`src/rtl/bin_to_bcd_seq.sv`:
```
// -----------------------------------------------------------------------------
// bin_to_bcd_seq
//   Sequential binary-to-BCD converter using shift-and-add-3 (double dabble).
//   One conversion step per clock. The result and its leading-zero flags are
//   registered on the done edge and held until the next conversion finishes,
//   so downstream 7-segment decoders never see intermediate digits.
//
// Parameters
//   IN_W    width of the unsigned binary input
//   DIGITS  number of BCD digits produced; 10**DIGITS must exceed 2**IN_W-1
//
// Ports
//   clk    in   1          system clock, rising edge
//   rst    in   1          synchronous reset, active-high
//   start  in   1          conversion request, accepted only when idle
//   bin    in   IN_W       value to convert, captured on the accepting edge
//   busy   out  1          conversion in progress
//   done   out  1          one-cycle pulse, bcd/blank updated on the same edge
//   bcd    out  4*DIGITS   packed BCD, digit k in bcd[4k+3:4k], digit 0 = ones
//   blank  out  DIGITS     1 = leading-zero digit, blank[0] always 0
// -----------------------------------------------------------------------------
module bin_to_bcd_seq #(
    parameter int IN_W   = 8,
    parameter int DIGITS = 3
) (
    input  logic                  clk,
    input  logic                  rst,
    input  logic                  start,
    input  logic [IN_W-1:0]       bin,
    output logic                  busy,
    output logic                  done,
    output logic [4*DIGITS-1:0]   bcd,
    output logic [DIGITS-1:0]     blank
);

    localparam int CNT_W = $clog2(IN_W + 1);

    localparam logic [0:0] S_IDLE = 1'b0;
    localparam logic [0:0] S_CONV = 1'b1;

    localparam logic [CNT_W-1:0]  LAST_STEP = CNT_W'(IN_W - 1);
    localparam logic [DIGITS-1:0] BLANK_RST = ~DIGITS'(1);

    function automatic longint pow10(input int n);
        longint p;
        p = 1;
        for (int i = 0; i < n; i++) p = p * 10;
        return p;
    endfunction

    localparam longint MAX_BIN = (longint'(1) << IN_W) - 1;

    generate
        if (pow10(DIGITS) <= MAX_BIN) begin : g_digits_too_few
            $error("bin_to_bcd_seq: DIGITS too small to represent 2**IN_W-1");
        end
    endgenerate

    // Leading-zero flags: digit k (k>=1) is blank when it and every higher
    // digit are zero. The ones digit always shows.
    function automatic logic [DIGITS-1:0] blank_of(input logic [4*DIGITS-1:0] d);
        logic [DIGITS-1:0] b;
        logic              z;
        b = '0;
        z = 1'b1;
        for (int k = DIGITS - 1; k >= 1; k--) begin
            z    = z & (d[4*k +: 4] == 4'd0);
            b[k] = z;
        end
        return b;
    endfunction

    logic [0:0]             r_state;
    logic                   r_busy;
    logic                   r_done;
    logic [4*DIGITS-1:0]    r_bcd;
    logic [DIGITS-1:0]      r_blank;
    logic [IN_W-1:0]        r_shift;
    logic [4*DIGITS-1:0]    r_scratch;
    logic [CNT_W-1:0]       r_cnt;

    logic [4*DIGITS-1:0]      w_adj;
    logic [4*DIGITS+IN_W-1:0] w_cat;
    logic [4*DIGITS-1:0]      w_scratch_nxt;
    logic [IN_W-1:0]          w_shift_nxt;

    // Add 3 to any digit >= 5 so that the following doubling carries
    // correctly into the next decimal digit; digits therefore stay <= 9.
    always_comb begin
        w_adj = r_scratch;
        for (int k = 0; k < DIGITS; k++) begin
            if (r_scratch[4*k +: 4] >= 4'd5)
                w_adj[4*k +: 4] = r_scratch[4*k +: 4] + 4'd3;
        end
    end

    assign w_cat         = {w_adj, r_shift} << 1;
    assign w_scratch_nxt = w_cat[4*DIGITS+IN_W-1 -: 4*DIGITS];
    assign w_shift_nxt   = w_cat[IN_W-1:0];

    always_ff @(posedge clk) begin
        if (rst) begin
            r_state   <= S_IDLE;
            r_busy    <= 1'b0;
            r_done    <= 1'b0;
            r_bcd     <= '0;
            r_blank   <= BLANK_RST;
            r_shift   <= '0;
            r_scratch <= '0;
            r_cnt     <= '0;
        end else begin
            r_done <= 1'b0;
            case (r_state)
                S_IDLE: begin
                    if (start) begin
                        r_shift   <= bin;
                        r_scratch <= '0;
                        r_cnt     <= '0;
                        r_busy    <= 1'b1;
                        r_state   <= S_CONV;
                    end
                end
                S_CONV: begin
                    r_scratch <= w_scratch_nxt;
                    r_shift   <= w_shift_nxt;
                    r_cnt     <= r_cnt + CNT_W'(1);
                    // Final step publishes the freshly shifted scratch directly.
                    if (r_cnt == LAST_STEP) begin
                        r_bcd   <= w_scratch_nxt;
                        r_blank <= blank_of(w_scratch_nxt);
                        r_done  <= 1'b1;
                        r_busy  <= 1'b0;
                        r_state <= S_IDLE;
                    end
                end
                default: r_state <= S_IDLE;
            endcase
        end
    end

    assign busy  = r_busy;
    assign done  = r_done;
    assign bcd   = r_bcd;
    assign blank = r_blank;

endmodule
```
`config.mk`:
```
export PLATFORM = ihp-sg13g2
export DESIGN_NAME = bin_to_bcd_seq
export DESIGN_NICKNAME = d
export VERILOG_FILES = /design/src/rtl/bin_to_bcd_seq.sv
export SDC_FILE = /design/constraint.sdc
export NUM_CORES = 1
export LEC_CHECK = 0
export BUFFER_PORTS_ARGS = -buffer_cell sg13g2_buf_2
export CAP_MARGIN = 40
export CORE_MARGIN = 17
export CORE_UTILIZATION = 55
export CTS_CLUSTER_SIZE = 4
export DETAILED_ROUTE_END_ITERATION = 10
export PLACE_DENSITY = 0.79
export SKIP_LAST_GASP = 1
export SYNTH_ARGS = -nofsm -noshare
export SYNTH_HDL_FRONTEND = slang
export SYNTH_SLANG_ARGS = --single-unit
```
`constraint.sdc`:
```
create_clock -name clk -period 1.24 [get_ports clk]
set_clock_uncertainty 0.1 [all_clocks]
set_input_delay 0.062 -clock clk [delete_from_list [all_inputs] [get_ports clk]]
set_output_delay 0.062 -clock clk [all_outputs]
set_load 0.02 [all_outputs]
```
# == After elaboration in Yosys (flattened, before gate mapping) ==
# Cells that the tools add are included.
# totals
regBits,41
in_bits,11
output_inout_bits,17
word_cells,41
# op_classes
add_sub_neg,4
magnitude_cmp,3
eq_ne,3
muxes,16
n_bitwise,2
n_reduce_logical,5
# op_table
cell,count
one-hot mux 12 bit (2 select lines),1
one-hot mux 8 bit (2 select lines),1
>= comparator 4 x 3 -> 1 bit (second input constant),3
2-to-1 mux 12 bit,1
2-to-1 mux 4 bit,3
adder 4 x 2 -> 4 bit (second input constant),2
logical NOT 4 bit,2
2-to-1 mux 8 bit,1
one-hot mux 4 bit (2 select lines),1
2-to-1 mux 1 bit,5
adder 4 x 1 -> 4 bit (second input constant),1
== test 4 x 3 -> 1 bit (second input constant),1
one-hot mux 1 bit (2 select lines),2
AND reduction 2 bit,2
adder 3 x 2 -> 3 bit (second input constant),1
2-to-1 mux 3 bit,1
inequality test 2 x 1 -> 1 bit (second input constant),1
inequality test 2 bit (second input constant),1
OR reduction 2 bit,1
bitwise AND 1 bit,1
NOT 1 bit,1

# == Depth between registers and ports, before layout ==
# Gate-level depths: netlist (run 1).
# logic_depth
word_depth,4
mapped_depth,6

# == Least setup slack after synthesis (run 1) ==
# OpenSTA, ideal clock, no wires.
# synth_timing
path_type,reg-to-reg
start,register r_cnt[1]
end,register r_bcd[7] (netlist: bcd[7])
t_arrival_ps,774
required_time_ps,1002
setup_slack_ps,227
path_stages_with_launch,6
n_path_buf,2
cell_sequence,dfrbpq_1 -> nand4_1 -> or2_1 -> buf_4 -> buf_8 -> a221oi_1
# synth_between
elab_chain_len,2
# synth_lines
element,line,text
"start, declared",80,logic [CNT_W-1:0] r_cnt;
"start signal, assigned",126,r_cnt <= r_cnt + CNT_W'(1);
== test 4 x 3 -> 1 bit,128,if (r_cnt == LAST_STEP) begin
AND reduction 2 bit (no line),n/a,
"end signal, assigned",129,r_bcd <= w_scratch_nxt;
"end, declared",76,logic [4*DIGITS-1:0] r_bcd;
# Every way passes these cells.
# A chain may end at the register's enable or synchronous reset.

# == Worst setup path in the final report (run 1) ==
# Same ends and word-level chain as after synthesis.

==> results.md, run 1 <==
* Final TNS setup at 0 ns
* Metal4 WL at 163 µm
* Status: completed
* Initial antenna violation count at 0
* Iteration-0 DRC Markers at 99
* Boundary Pins at 28
* Unrepaired setup endpoints after global routing: false
* Synth top cells by count: 41 x dfrbpq_1, 36 x a21oi_1, 26 x nor2_1, 26 x nor3_1, 23 x nand2_1
* Total Wirelength at 6330 µm
* CP Data Required Time at 1.22 ns
* Die Y at between 100 and 150 µm
* 1st-pass router iterations at 4
* Slew @ Worst Pin at 0.197 ns
* Drt drc at 0
* Maximum fanout along the worst path at 8
* Tap Cells at 0
* Vias at 1,811
* CTS sink count at 41
* H-tree depth at 3
* I/O Buffers at 26
* Metal3 routed WL at between 2000 and 3000 µm
* Fin crit share at just over 90%
* CP Cell Sequence: nand4_1 > or2_2 > buf_1 > a221oi_1
* Cells after Synth at around 240
* Worst skew pair latency at ~0.22 ns
* Unique masters post-synth at 25
* Area occupied by multi-input gates at 1590 µm²
* Core ar. at 6590 µm²
* Synth top area share at 52.1%
* Max Cap Violations at 0
* Pwr dens at approximately 550 nW/µm²
* Clock-pin transition on the worst setup and hold timing paths at 0.04 ns
* Global route total overflow at 0
* Final setup margin at roughly 0.093 ns
* Final GP Congestion at 0.468
* Leak at about 140 nW
* Fill count at 343
* CP max stage cell: dfrbpq_1
* WP data arrival at approximately 1.1 ns
* Total Routing Usage GR at 6.80%
* Max-fanout violation count at 0
* Wire length on Metal2 at around 3600 µm
* Post-DP HPWL at 4960 µm
* Top cells by area, synth: dfrbpq_1 52%, a21oi_1 8.5%, nor3_1 6.1%
* Count leader, synth: dfrbpq_1
* Tmin final at about 1.1 ns
* Non-Filler Instances at 336
* Final nets at about 340
* Wire per inst at 18.8 µm
* Dpl ws at between 0.1 and 0.15 ns
* Placed Cells at 317
* Starting Density at 58.4%
* Post-synthesis sequential area ratio at between 50 and 60%
* DR top layer: Metal4
* Cell Area, Synth at 3850 µm²
* Setup crit start kind: register
* TritonCTS clock tree: built
* Vias per Instance at 5.39
* CTS Buf Count at 9
* Final setup vio count at 0
* Diode count at 0
* CP bufs+invs at 1
* Setup crit end kind: register
* Slew HR at 92.1%
* Critical path class: register to register
* Number of synthesized register bits at 41
* CP top delay family: simple AND/OR/NAND/NOR gates
* Die Span X at roughly 120 µm
* CTS Buffer Depth at 2
* Hold Fails Final Rpt at 0
* Seq. cell area at 2010 µm²
* Vias in the first global route at ~1.8k
* First-pass GRT wire length at 10,700 µm
* Synth Flop Type: dfrbpq_1
* F_max at 872 MHz
* Largest net degree at the start of global routing at 9
* Synth warn at 1
* Die ar. at ~14,000 µm²
* ANT nets after route at 0
* Clock Root Buffer: buf_4
* Fin. max-slew vios at 0
* Max VDD drop at 5.09 mV
* Synth area leader: dfrbpq_1
* Fraction of layout cells with a size suffix above 1 at 11.9%
* Worst path max stage delay at roughly 0.24 ns
* Worst Hold Class: input port to register
* Layout area overhead at 20.1%
* Post-CTS Setup Bufs at 0
* Mean post-synth cell area at 15.8 µm²
* Core Rows at 21
## registers in the layout, indices dropped and copies added (netlist names)
name,cells
bcd,12
blank,2
busy,1
done,1
r_cnt,4
r_scratch,12
r_shift,8
r_state,1
## cell families (layout without fill, tap and decap cells)
logic type             Yosys count  in the layout  synth area share, %
flip-flops                      41             41                 52.1
XOR/XNOR                         2              2                0.754
AND/OR/NAND/NOR                104            104                 22.6
other                            2             42                0.377
buffers and inverters           31             83                 6.12
AO/OA/AOI/OAI                   54             54                 13.3
multiplexers                    10             10                 4.71
## cell usage in the layout (no fill, tap or decap)
cell type,Yosys,final
a21o_1,5,5
a21oi_1,36,36
a221oi_1,1,1
and2_1,6,6
buf_1,12,24
buf_2,5,27
buf_4,1,10
dfrbpq_1,41,41
dlygate4sd3_1,0,3
inv_1,12,19
mux2_1,10,10
nand2_1,23,23
nand2b_1,2,2
nand3_1,10,10
nand3b_1,1,1
nand4_1,2,2
nor2_1,26,26
nor2_2,2,2
nor3_1,26,26
o21ai_1,12,12
or2_1,5,4
or2_2,0,1
or3_1,1,1
tiehi,1,41
tielo,1,1
xnor2_1,2,2
## cell type report
type / instances / area share [%]
tie cells: 42 / 6.59
clock inverters: 7 / 0.824
clock buffers: 9 / 2.82
flip-flops and latches: 41 / 43.4
inverters: 12 / 1.41
repair buffers: 55 / 10.4
multi-input cells: 170 / 34.5
## per-stage QoR
step                      hold WS [ns]  util, %  cell area (µm²)  power (mW)
after CTS                       0.0178     70.1             4620        2.54
after global placement           0.123     66.8             4410        1.95
after floorplan                  0.119        -             4140        1.91
final                           0.0281     70.2             4620        2.53
after detailed placement         0.126     66.8             4410        1.95
after global routing            0.0201     70.2             4620        2.61
## tightest hold or removal path, delay by kind of cell
family          cells  cell delay [ns]
buf+inv             1             0.06
mux                 1             0.11
simple gates        1             0.04
compound gates      1             0.05
## what timing repair did
| item | 4_1_cts | 5_1_grt |
|---|---|---|
| gates resized for setup | 0 | 1 |
| setup endpoints to repair | 0 | 4 |
| hold buffers | 3 | 0 |
| endpoints found under the hold margin | 7 | 0 |
## routing by layer
layer	vias to the layer above	track usage (%)
Metal2	791	18.9
Metal5	-	0
Metal4	0	0
Metal3	32	9.55
Metal1	988	-
## report_power, final
group / switching (mW) / total [mW] / internal, mW
sequential: 0.00831 / 1.81 / 1.80
clock: 0.309 / 0.592 / 0.284
combinational: 0.0777 / 0.126 / 0.0481
total: 0.395 / 2.53 / 2.13
## path summary, 6_finish.rpt
path	from	to	depth (start not counted)	slack, ns
max	r_cnt[1]$_SDFFE_PP0P_	bcd[7]$_SDFFE_PP0P_	4	0.09
min	bin[4]	r_shift[4]$_SDFFE_PP0P_	4	0.03
max reg2reg	r_cnt[1]$_SDFFE_PP0P_	bcd[7]$_SDFFE_PP0P_	4	0.09
min reg2reg	r_shift[2]$_SDFFE_PP0P_	r_shift[3]$_SDFFE_PP0P_	2	0.20
(Power assumes the default switching activity.)
==> run 2: changes to the inputs <==
--- a/config.mk
+++ b/config.mk
@@ -11,6 +11,7 @@
 export CORE_UTILIZATION = 55
 export CTS_CLUSTER_SIZE = 4
 export DETAILED_ROUTE_END_ITERATION = 10
+export GPL_TIMING_DRIVEN = 0
 export PLACE_DENSITY = 0.79
 export SKIP_LAST_GASP = 1
 export SYNTH_ARGS = -nofsm -noshare
==> run 2 against run 1 <==
Die area unchanged. Sequential power about the same. Critical endpoint is now bcd[6]$_SDFFE_PP0P_. Core utilization increased by 1.2 points.
==> results.md, run 2 (synthesis results as in run 1) <==
* Clock-pin transition on the worst setup and hold timing paths at 0.05 ns (about the same)
* Diode count at 0 (unchanged)
* 1st-pass router iterations at 4 (unchanged)
* Max VDD drop at 3.74 mV (-27%)
* Hold Path Stages at 4 (unchanged)
* CTS Buf Count at 9 (unchanged)
* TritonCTS clock tree: built
* Vias at 1,915 (+5.7%)
* CP Cell Sequence: nand4_1 > or2_1 > buf_4 > buf_8 > buf_4 > nor3_1 > nor3_1
* Final setup vio count at 0 (unchanged)
* Seq. cell area at 2010 µm² (+0.27%)
* Core Rows at 21 (unchanged)
* Fin. max-slew vios at 0 (unchanged)
* Boundary Pins at 28 (unchanged)
* Hold Slack at 0.0320 ns (+0.00388 ns)
* Starting Density at 58.4% (unchanged)
* H-tree depth at 3 (unchanged)
* Setup crit start kind: register
* Worst r2r path cells at 7 (+3)
* Core ar. at 6590 µm² (unchanged)
* Slew HR at 92.3% (+0.15 points)
* Die Y at 118 µm (unchanged)
* Placed cell areas at 4470 µm² (+1.4%)
* Hold Path Origin: bin[1]
* Global route total overflow at 0 (unchanged)
* WP data arrival at 1.20 ns (+0.07 ns)
* Most frequent cells in the layout: 41 x tiehi, 38 x dfrbpq_1, 36 x a21oi_1, 34 x buf_2
* Layout area overhead at 22.2%
* Die Span X at 118 µm (unchanged)
* Worst path max stage delay at 0.23 ns (about the same)
* Total Wirelength at 7360 µm (+16%)
* ANT nets after route at 0 (unchanged)
* Total Routing Usage GR at 7.93% (+1.1 points)
* Area occupied by multi-input gates at 1590 µm² (-0.11%)
* Iteration-0 DRC Markers at 66 (-33%)
* Commonest non-fill, non-tap cell in the layout: tiehi
* CTS Buffer Depth at 2 (unchanged)
* Vias per Instance at 5.58 (+3.6%)
* Maximum fanout along the worst path at 8 (unchanged)
* Largest net degree at the start of global routing at 9 (unchanged)
* CP Data Required Time at 1.25 ns (+0.03 ns)
* Wire per inst at 21.5 µm (+14%)
* Die ar. at 13,800 µm² (unchanged)
* CP max stage cell: dfrbpq_2
* Clock Root Buffer: buf_4
* Overall Power at 2.55 mW (+0.71%)
* F_max at 837 MHz (-4.0%)
* CP bufs+invs at 3 (+2)
* Max Cap Violations at 0 (unchanged)
* Tap Cells at 0 (unchanged)
* First-pass GRT wire length at 12,100 µm (+14%)
* Status: completed
* Slew @ Worst Pin at 0.193 ns (-0.00369 ns)
* CP top delay family: simple AND/OR/NAND/NOR gates
* Post-route cell area at 4710 µm² (+1.8%)
* R2R setup slack at 0.05 ns (-0.05 ns)
* Initial antenna violation count at 0 (unchanged)
* Hold Fails Final Rpt at 0 (unchanged)
* RR Endpoint: bcd[6]$_SDFFE_PP0P_
* Worst skew pair latency at 0.23 ns (about the same)
* Final TNS setup at 0 ns (unchanged)
* Final GP Congestion at 0.455 (-2.6%)
* Final nets at 349 (+2.0%)
* Worst Hold Class: input port to register
* Setup crit end kind: register
* Fin crit share at 96.3% (+3.8 points)
* Pwr dens at 541 nW/µm² (-1.0%)
* Max-fanout violation count at 0 (unchanged)
* Hold Path End: r_shift[1]$_SDFFE_PP0P_
* Critical path class: register to register
* Post-DP HPWL at 5590 µm (+13%)
* I/O Buffers at 24 (-7.7%)
* Fill count at 305 (-11%)
* Fraction of layout cells with a size suffix above 1 at 14.9% (+3.0 points)
* Vias in the first global route at 1,912 (+3.6%)
* Leak at 141 nW (+0.48%)
* Drt drc at 0 (unchanged)
* Unrepaired setup endpoints after global routing: false
* Reg-to-reg critical path startpoint: r_cnt[0]$_SDFFE_PP0P_
* Tmin final at 1.19 ns (+0.0473 ns)
* CTS sink count at 41 (unchanged)
## run 2: cell count changes in the layout (fill, tap and decap cells not counted), sizes merged
cell,previous run,this run
dlygate4sd3,3,2
buf,61,69
## run 2: what timing repair did
item / 4_1_cts / 5_1_grt
gates resized for setup: 7 / 3
pin swaps: 1 / 2
hold endpoints to repair: 2 / 0
hold buffers: 2 / 0
setup buffers: 0 / 2
setup endpoints to repair: 25 / 20
## run 2: worst max-delay path by stage
stage / start / end / cells past startpoint
detailed placement: r_cnt[1]$_SDFFE_PP0P_ / bcd[6]$_SDFFE_PP0P_ / 6
finish: r_cnt[0]$_SDFFE_PP0P_ / bcd[6]$_SDFFE_PP0P_ / 7
CTS: r_cnt[2]$_SDFFE_PP0P_ / bcd[7]$_SDFFE_PP0P_ / 6
global placement: r_cnt[0]$_SDFFE_PP0P_ / bcd[6]$_SDFFE_PP0P_ / 5
floorplan: r_cnt[1]$_SDFFE_PP0P_ / bcd[7]$_SDFFE_PP0P_ / 5
global route: r_cnt[0]$_SDFFE_PP0P_ / bcd[6]$_SDFFE_PP0P_ / 7
## run 2: cell type report
cell class                 count  area share, %
clock inverter                 7          0.810
buffer                        19           3.62
tie                           42           6.48
sequential                    41           42.8
multi-input combinational    170           33.8
clock buffer                   9           2.78
timing repair buffer          43           8.29
inverter                      12           1.39
## run 2: stage by stage
stage	worst slack, ns	std cells	utilization [%]
2_1_floorplan	0.227	284	-
3_3_place_gp	0.107	308	66.1
3_5_place_dp	-0.0725	323	67.8
4_1_cts	0.00413	341	71.0
5_1_grt	0.00263	343	71.4
6_report	0.0454	343	71.4
## run 2: worst min-delay path, stage by stage
cell and delay, ns:
buf_2 0.06, mux2_1 0.10, nand2_1 0.04, a21oi_1 0.06
## run 2: per-layer routing
layer,vias up,wire [µm],global-route usage [%]
Metal1,1006,-,-
Metal2,840,3960,21.1
Metal3,67,2930,11.8
Metal4,2,435,0
Metal5,-,34,0
## run 2: power breakdown
| group | total [mW] | internal (mW) | switching (mW) |
|---|---|---|---|
| registers | 1.81 | 1.80 | 0.0114 |
| logic | 0.133 | 0.0487 | 0.0846 |
| clock network | 0.598 | 0.284 | 0.314 |
==> run 3: changes to the inputs <==
--- a/config.mk
+++ b/config.mk
@@ -9,6 +9,7 @@
 export CAP_MARGIN = 40
 export CORE_MARGIN = 17
 export CORE_UTILIZATION = 55
+export CTS_BUF_LIST = sg13g2_buf_8
 export CTS_CLUSTER_SIZE = 4
 export DETAILED_ROUTE_END_ITERATION = 10
 export GPL_TIMING_DRIVEN = 0
==> run 3 against run 2 <==
Fmax grew 0.77%. Clock power grew 53%. Worst setup slack gained 0.0091 ns. Die area is the same. Design area grew 1.0%. Combinational power is essentially flat. Critical path depth is the same. Sequential power is essentially flat. Register-to-register slack is essentially flat. Non-clock buffer count shrank 2. Global-route usage is essentially flat. First-iteration DRC count grew 30%.
==> results.md, run 3 (synthesis results as in run 1) <==
* Status: completed
* Hold-fix buffers, CTS at 0 (-2)
* First-pass GRT wire length at 12,100 µm (-0.30%)
* CP max stage cell: dfrbpq_2
* Setup crit start kind: register
* Clock Root Buffer: buf_8
* Iteration-0 DRC Markers at 86 (+30%)
* Vias in the first global route at 1,892 (-1.0%)
* Hold Slack at 0.0231 ns (-0.00894 ns)
* Total Routing Usage GR at 7.95% (+0.022 points)
* Most frequent cells in the layout: 41 x tiehi, 38 x dfrbpq_1, 36 x a21oi_1, 34 x buf_2
* Final GP Congestion at 0.455 (unchanged)
* 1st-pass router iterations at 4 (unchanged)
* Initial antenna violation count at 0 (unchanged)
* Largest net degree at the start of global routing at 9 (unchanged)
* Fill count at 299 (-2.0%)
* Commonest non-fill, non-tap cell in the layout: tiehi
* CTS sink count at 41 (unchanged)
* Boundary Pins at 28 (unchanged)
* Seq. cell area at 2010 µm² (unchanged)
* Worst path max stage delay at 0.22 ns (about the same)
* Critical path class: register to register
* Slew HR at 91.8% (-0.44 points)
* Area occupied by multi-input gates at 1590 µm² (unchanged)
* CP Cell Sequence: nand4_1 > or2_1 > buf_4 > buf_8 > buf_4 > nor3_1 > nor3_1
* Wire per inst at 21.9 µm (+1.8%)
* I/O Buffers at 24 (unchanged)
* Global route total overflow at 0 (unchanged)
* Max VDD drop at 5.95 mV (+59%)
* Fraction of layout cells with a size suffix above 1 at 15.0% (+0.087 points)
* Overall Power at 2.87 mW (+13%)
* Total Wirelength at 7450 µm (+1.2%)
* Drt drc at 0 (unchanged)
* WP data arrival at 1.13 ns (-0.07 ns)
* Die Y at 118 µm (unchanged)
* Worst skew pair latency at 0.17 ns (-0.06 ns)
* Clock-pin transition on the worst setup and hold timing paths at 0.03 ns (-0.02 ns)
* Tap Cells at 0 (unchanged)
* Vias per Instance at 5.64 (+0.95%)
* Maximum fanout along the worst path at 8 (unchanged)
* Fin crit share at 95.6% (-0.74 points)
* Core Rows at 21 (unchanged)
* Vias at 1,922 (+0.37%)
* Hold Fails Final Rpt at 0 (unchanged)
* Unrepaired setup endpoints after global routing: false
* Leak at 141 nW (about the same)
* CTS Buf Count at 9 (unchanged)
* Post-DP HPWL at 5590 µm (unchanged)
* F_max at 844 MHz (+0.77%)
* Starting Density at 58.4% (unchanged)
* Max Cap Violations at 0 (unchanged)
* Die Span X at 118 µm (unchanged)
* Metal3 routed WL at 2990 µm (+2.1%)
* Fin. max-slew vios at 0 (unchanged)
* CP bufs+invs at 3 (unchanged)
* Non-Filler Instances at 341 (-0.58%)
* Core ar. at 6590 µm² (unchanged)
* Diode count at 0 (unchanged)
* CP Data Required Time at 1.19 ns (-0.06 ns)
* CTS Buffer Depth at 2 (unchanged)
* Max-fanout violation count at 0 (unchanged)
* Layout area overhead at 23.5%
* CP top delay family: simple AND/OR/NAND/NOR gates
* Metal4 WL at 337 µm (-23%)
* H-tree depth at 3 (unchanged)
* Slew @ Worst Pin at 0.205 ns (+0.0111 ns)
* ANT nets after route at 0 (unchanged)
* TritonCTS clock tree: built
* Pwr dens at 603 nW/µm² (+11%)
* Setup crit end kind: register
* Final setup vio count at 0 (unchanged)
* Die ar. at 13,800 µm² (unchanged)
* Final TNS setup at 0 ns (unchanged)
* Placed Cells at 323 (unchanged)
* Wire length on Metal2 at 4120 µm (+4.0%)
* Worst Hold Class: input port to register
* Final nets at 347 (-0.57%)
* Tmin final at 1.19 ns (-0.00913 ns)
-- run 3: worst min-delay path, cell delays in order --
cell     delay [ns]
buf_2          0.06
and2_1         0.06
a21oi_1        0.04
nor3_1         0.04
-- run 3: cell type report --
class	count	area share, %
Sequential cell	41	42.4
Multi-Input combinational cell	170	33.5
Timing Repair Buffer	41	7.52
Tie cell	42	6.41
Clock buffer	9	4.46
Buffer	19	3.59
Inverter	12	1.37
Clock inverter	7	0.801
-- run 3: repair_timing --
item,4_1_cts,5_1_grt
pin swaps,1,2
setup endpoints to repair,25,19
resized for setup,6,4
setup buffers,0,2
-- run 3: metal layers --
| layer | vias to the layer above | share of wire (%) | global-route usage (%) |
|---|---|---|---|
| Metal5 | - | 0 | 0 |
| Metal4 | 0 | 4.5 | 0 |
| Metal3 | 68 | 40 | 11.2 |
| Metal2 | 852 | 55 | 22.0 |
| Metal1 | 1002 | - | - |
-- run 3: through the flow --
step / setup WS (ns) / util [%] / cell area, µm²
after floorplan: 0.227 / - / 4140
after global placement: 0.107 / 66.1 / 4360
after detailed placement: -0.0725 / 67.8 / 4470
after CTS: 0.000574 / 71.8 / 4730
after global routing: 0.000744 / 72.1 / 4760
final: 0.0545 / 72.1 / 4760
-- run 3: worst paths after layout --
kind	start	end	slack, ns	cells after the start
min	bin[0]	r_shift[0]$_SDFFE_PP0P_	0.02	4
max reg2reg	r_cnt[0]$_SDFFE_PP0P_	bcd[6]$_SDFFE_PP0P_	0.05	7
min reg2reg	busy$_SDFFE_PP0P_	busy$_SDFFE_PP0P_	0.19	2
max	r_cnt[0]$_SDFFE_PP0P_	bcd[6]$_SDFFE_PP0P_	0.05	7
-- run 3: power breakdown --
part           internal, mW  switching (mW)
Sequential             1.81          0.0113
Clock                 0.550           0.364
Combinational        0.0453          0.0844
Total                  2.41           0.460
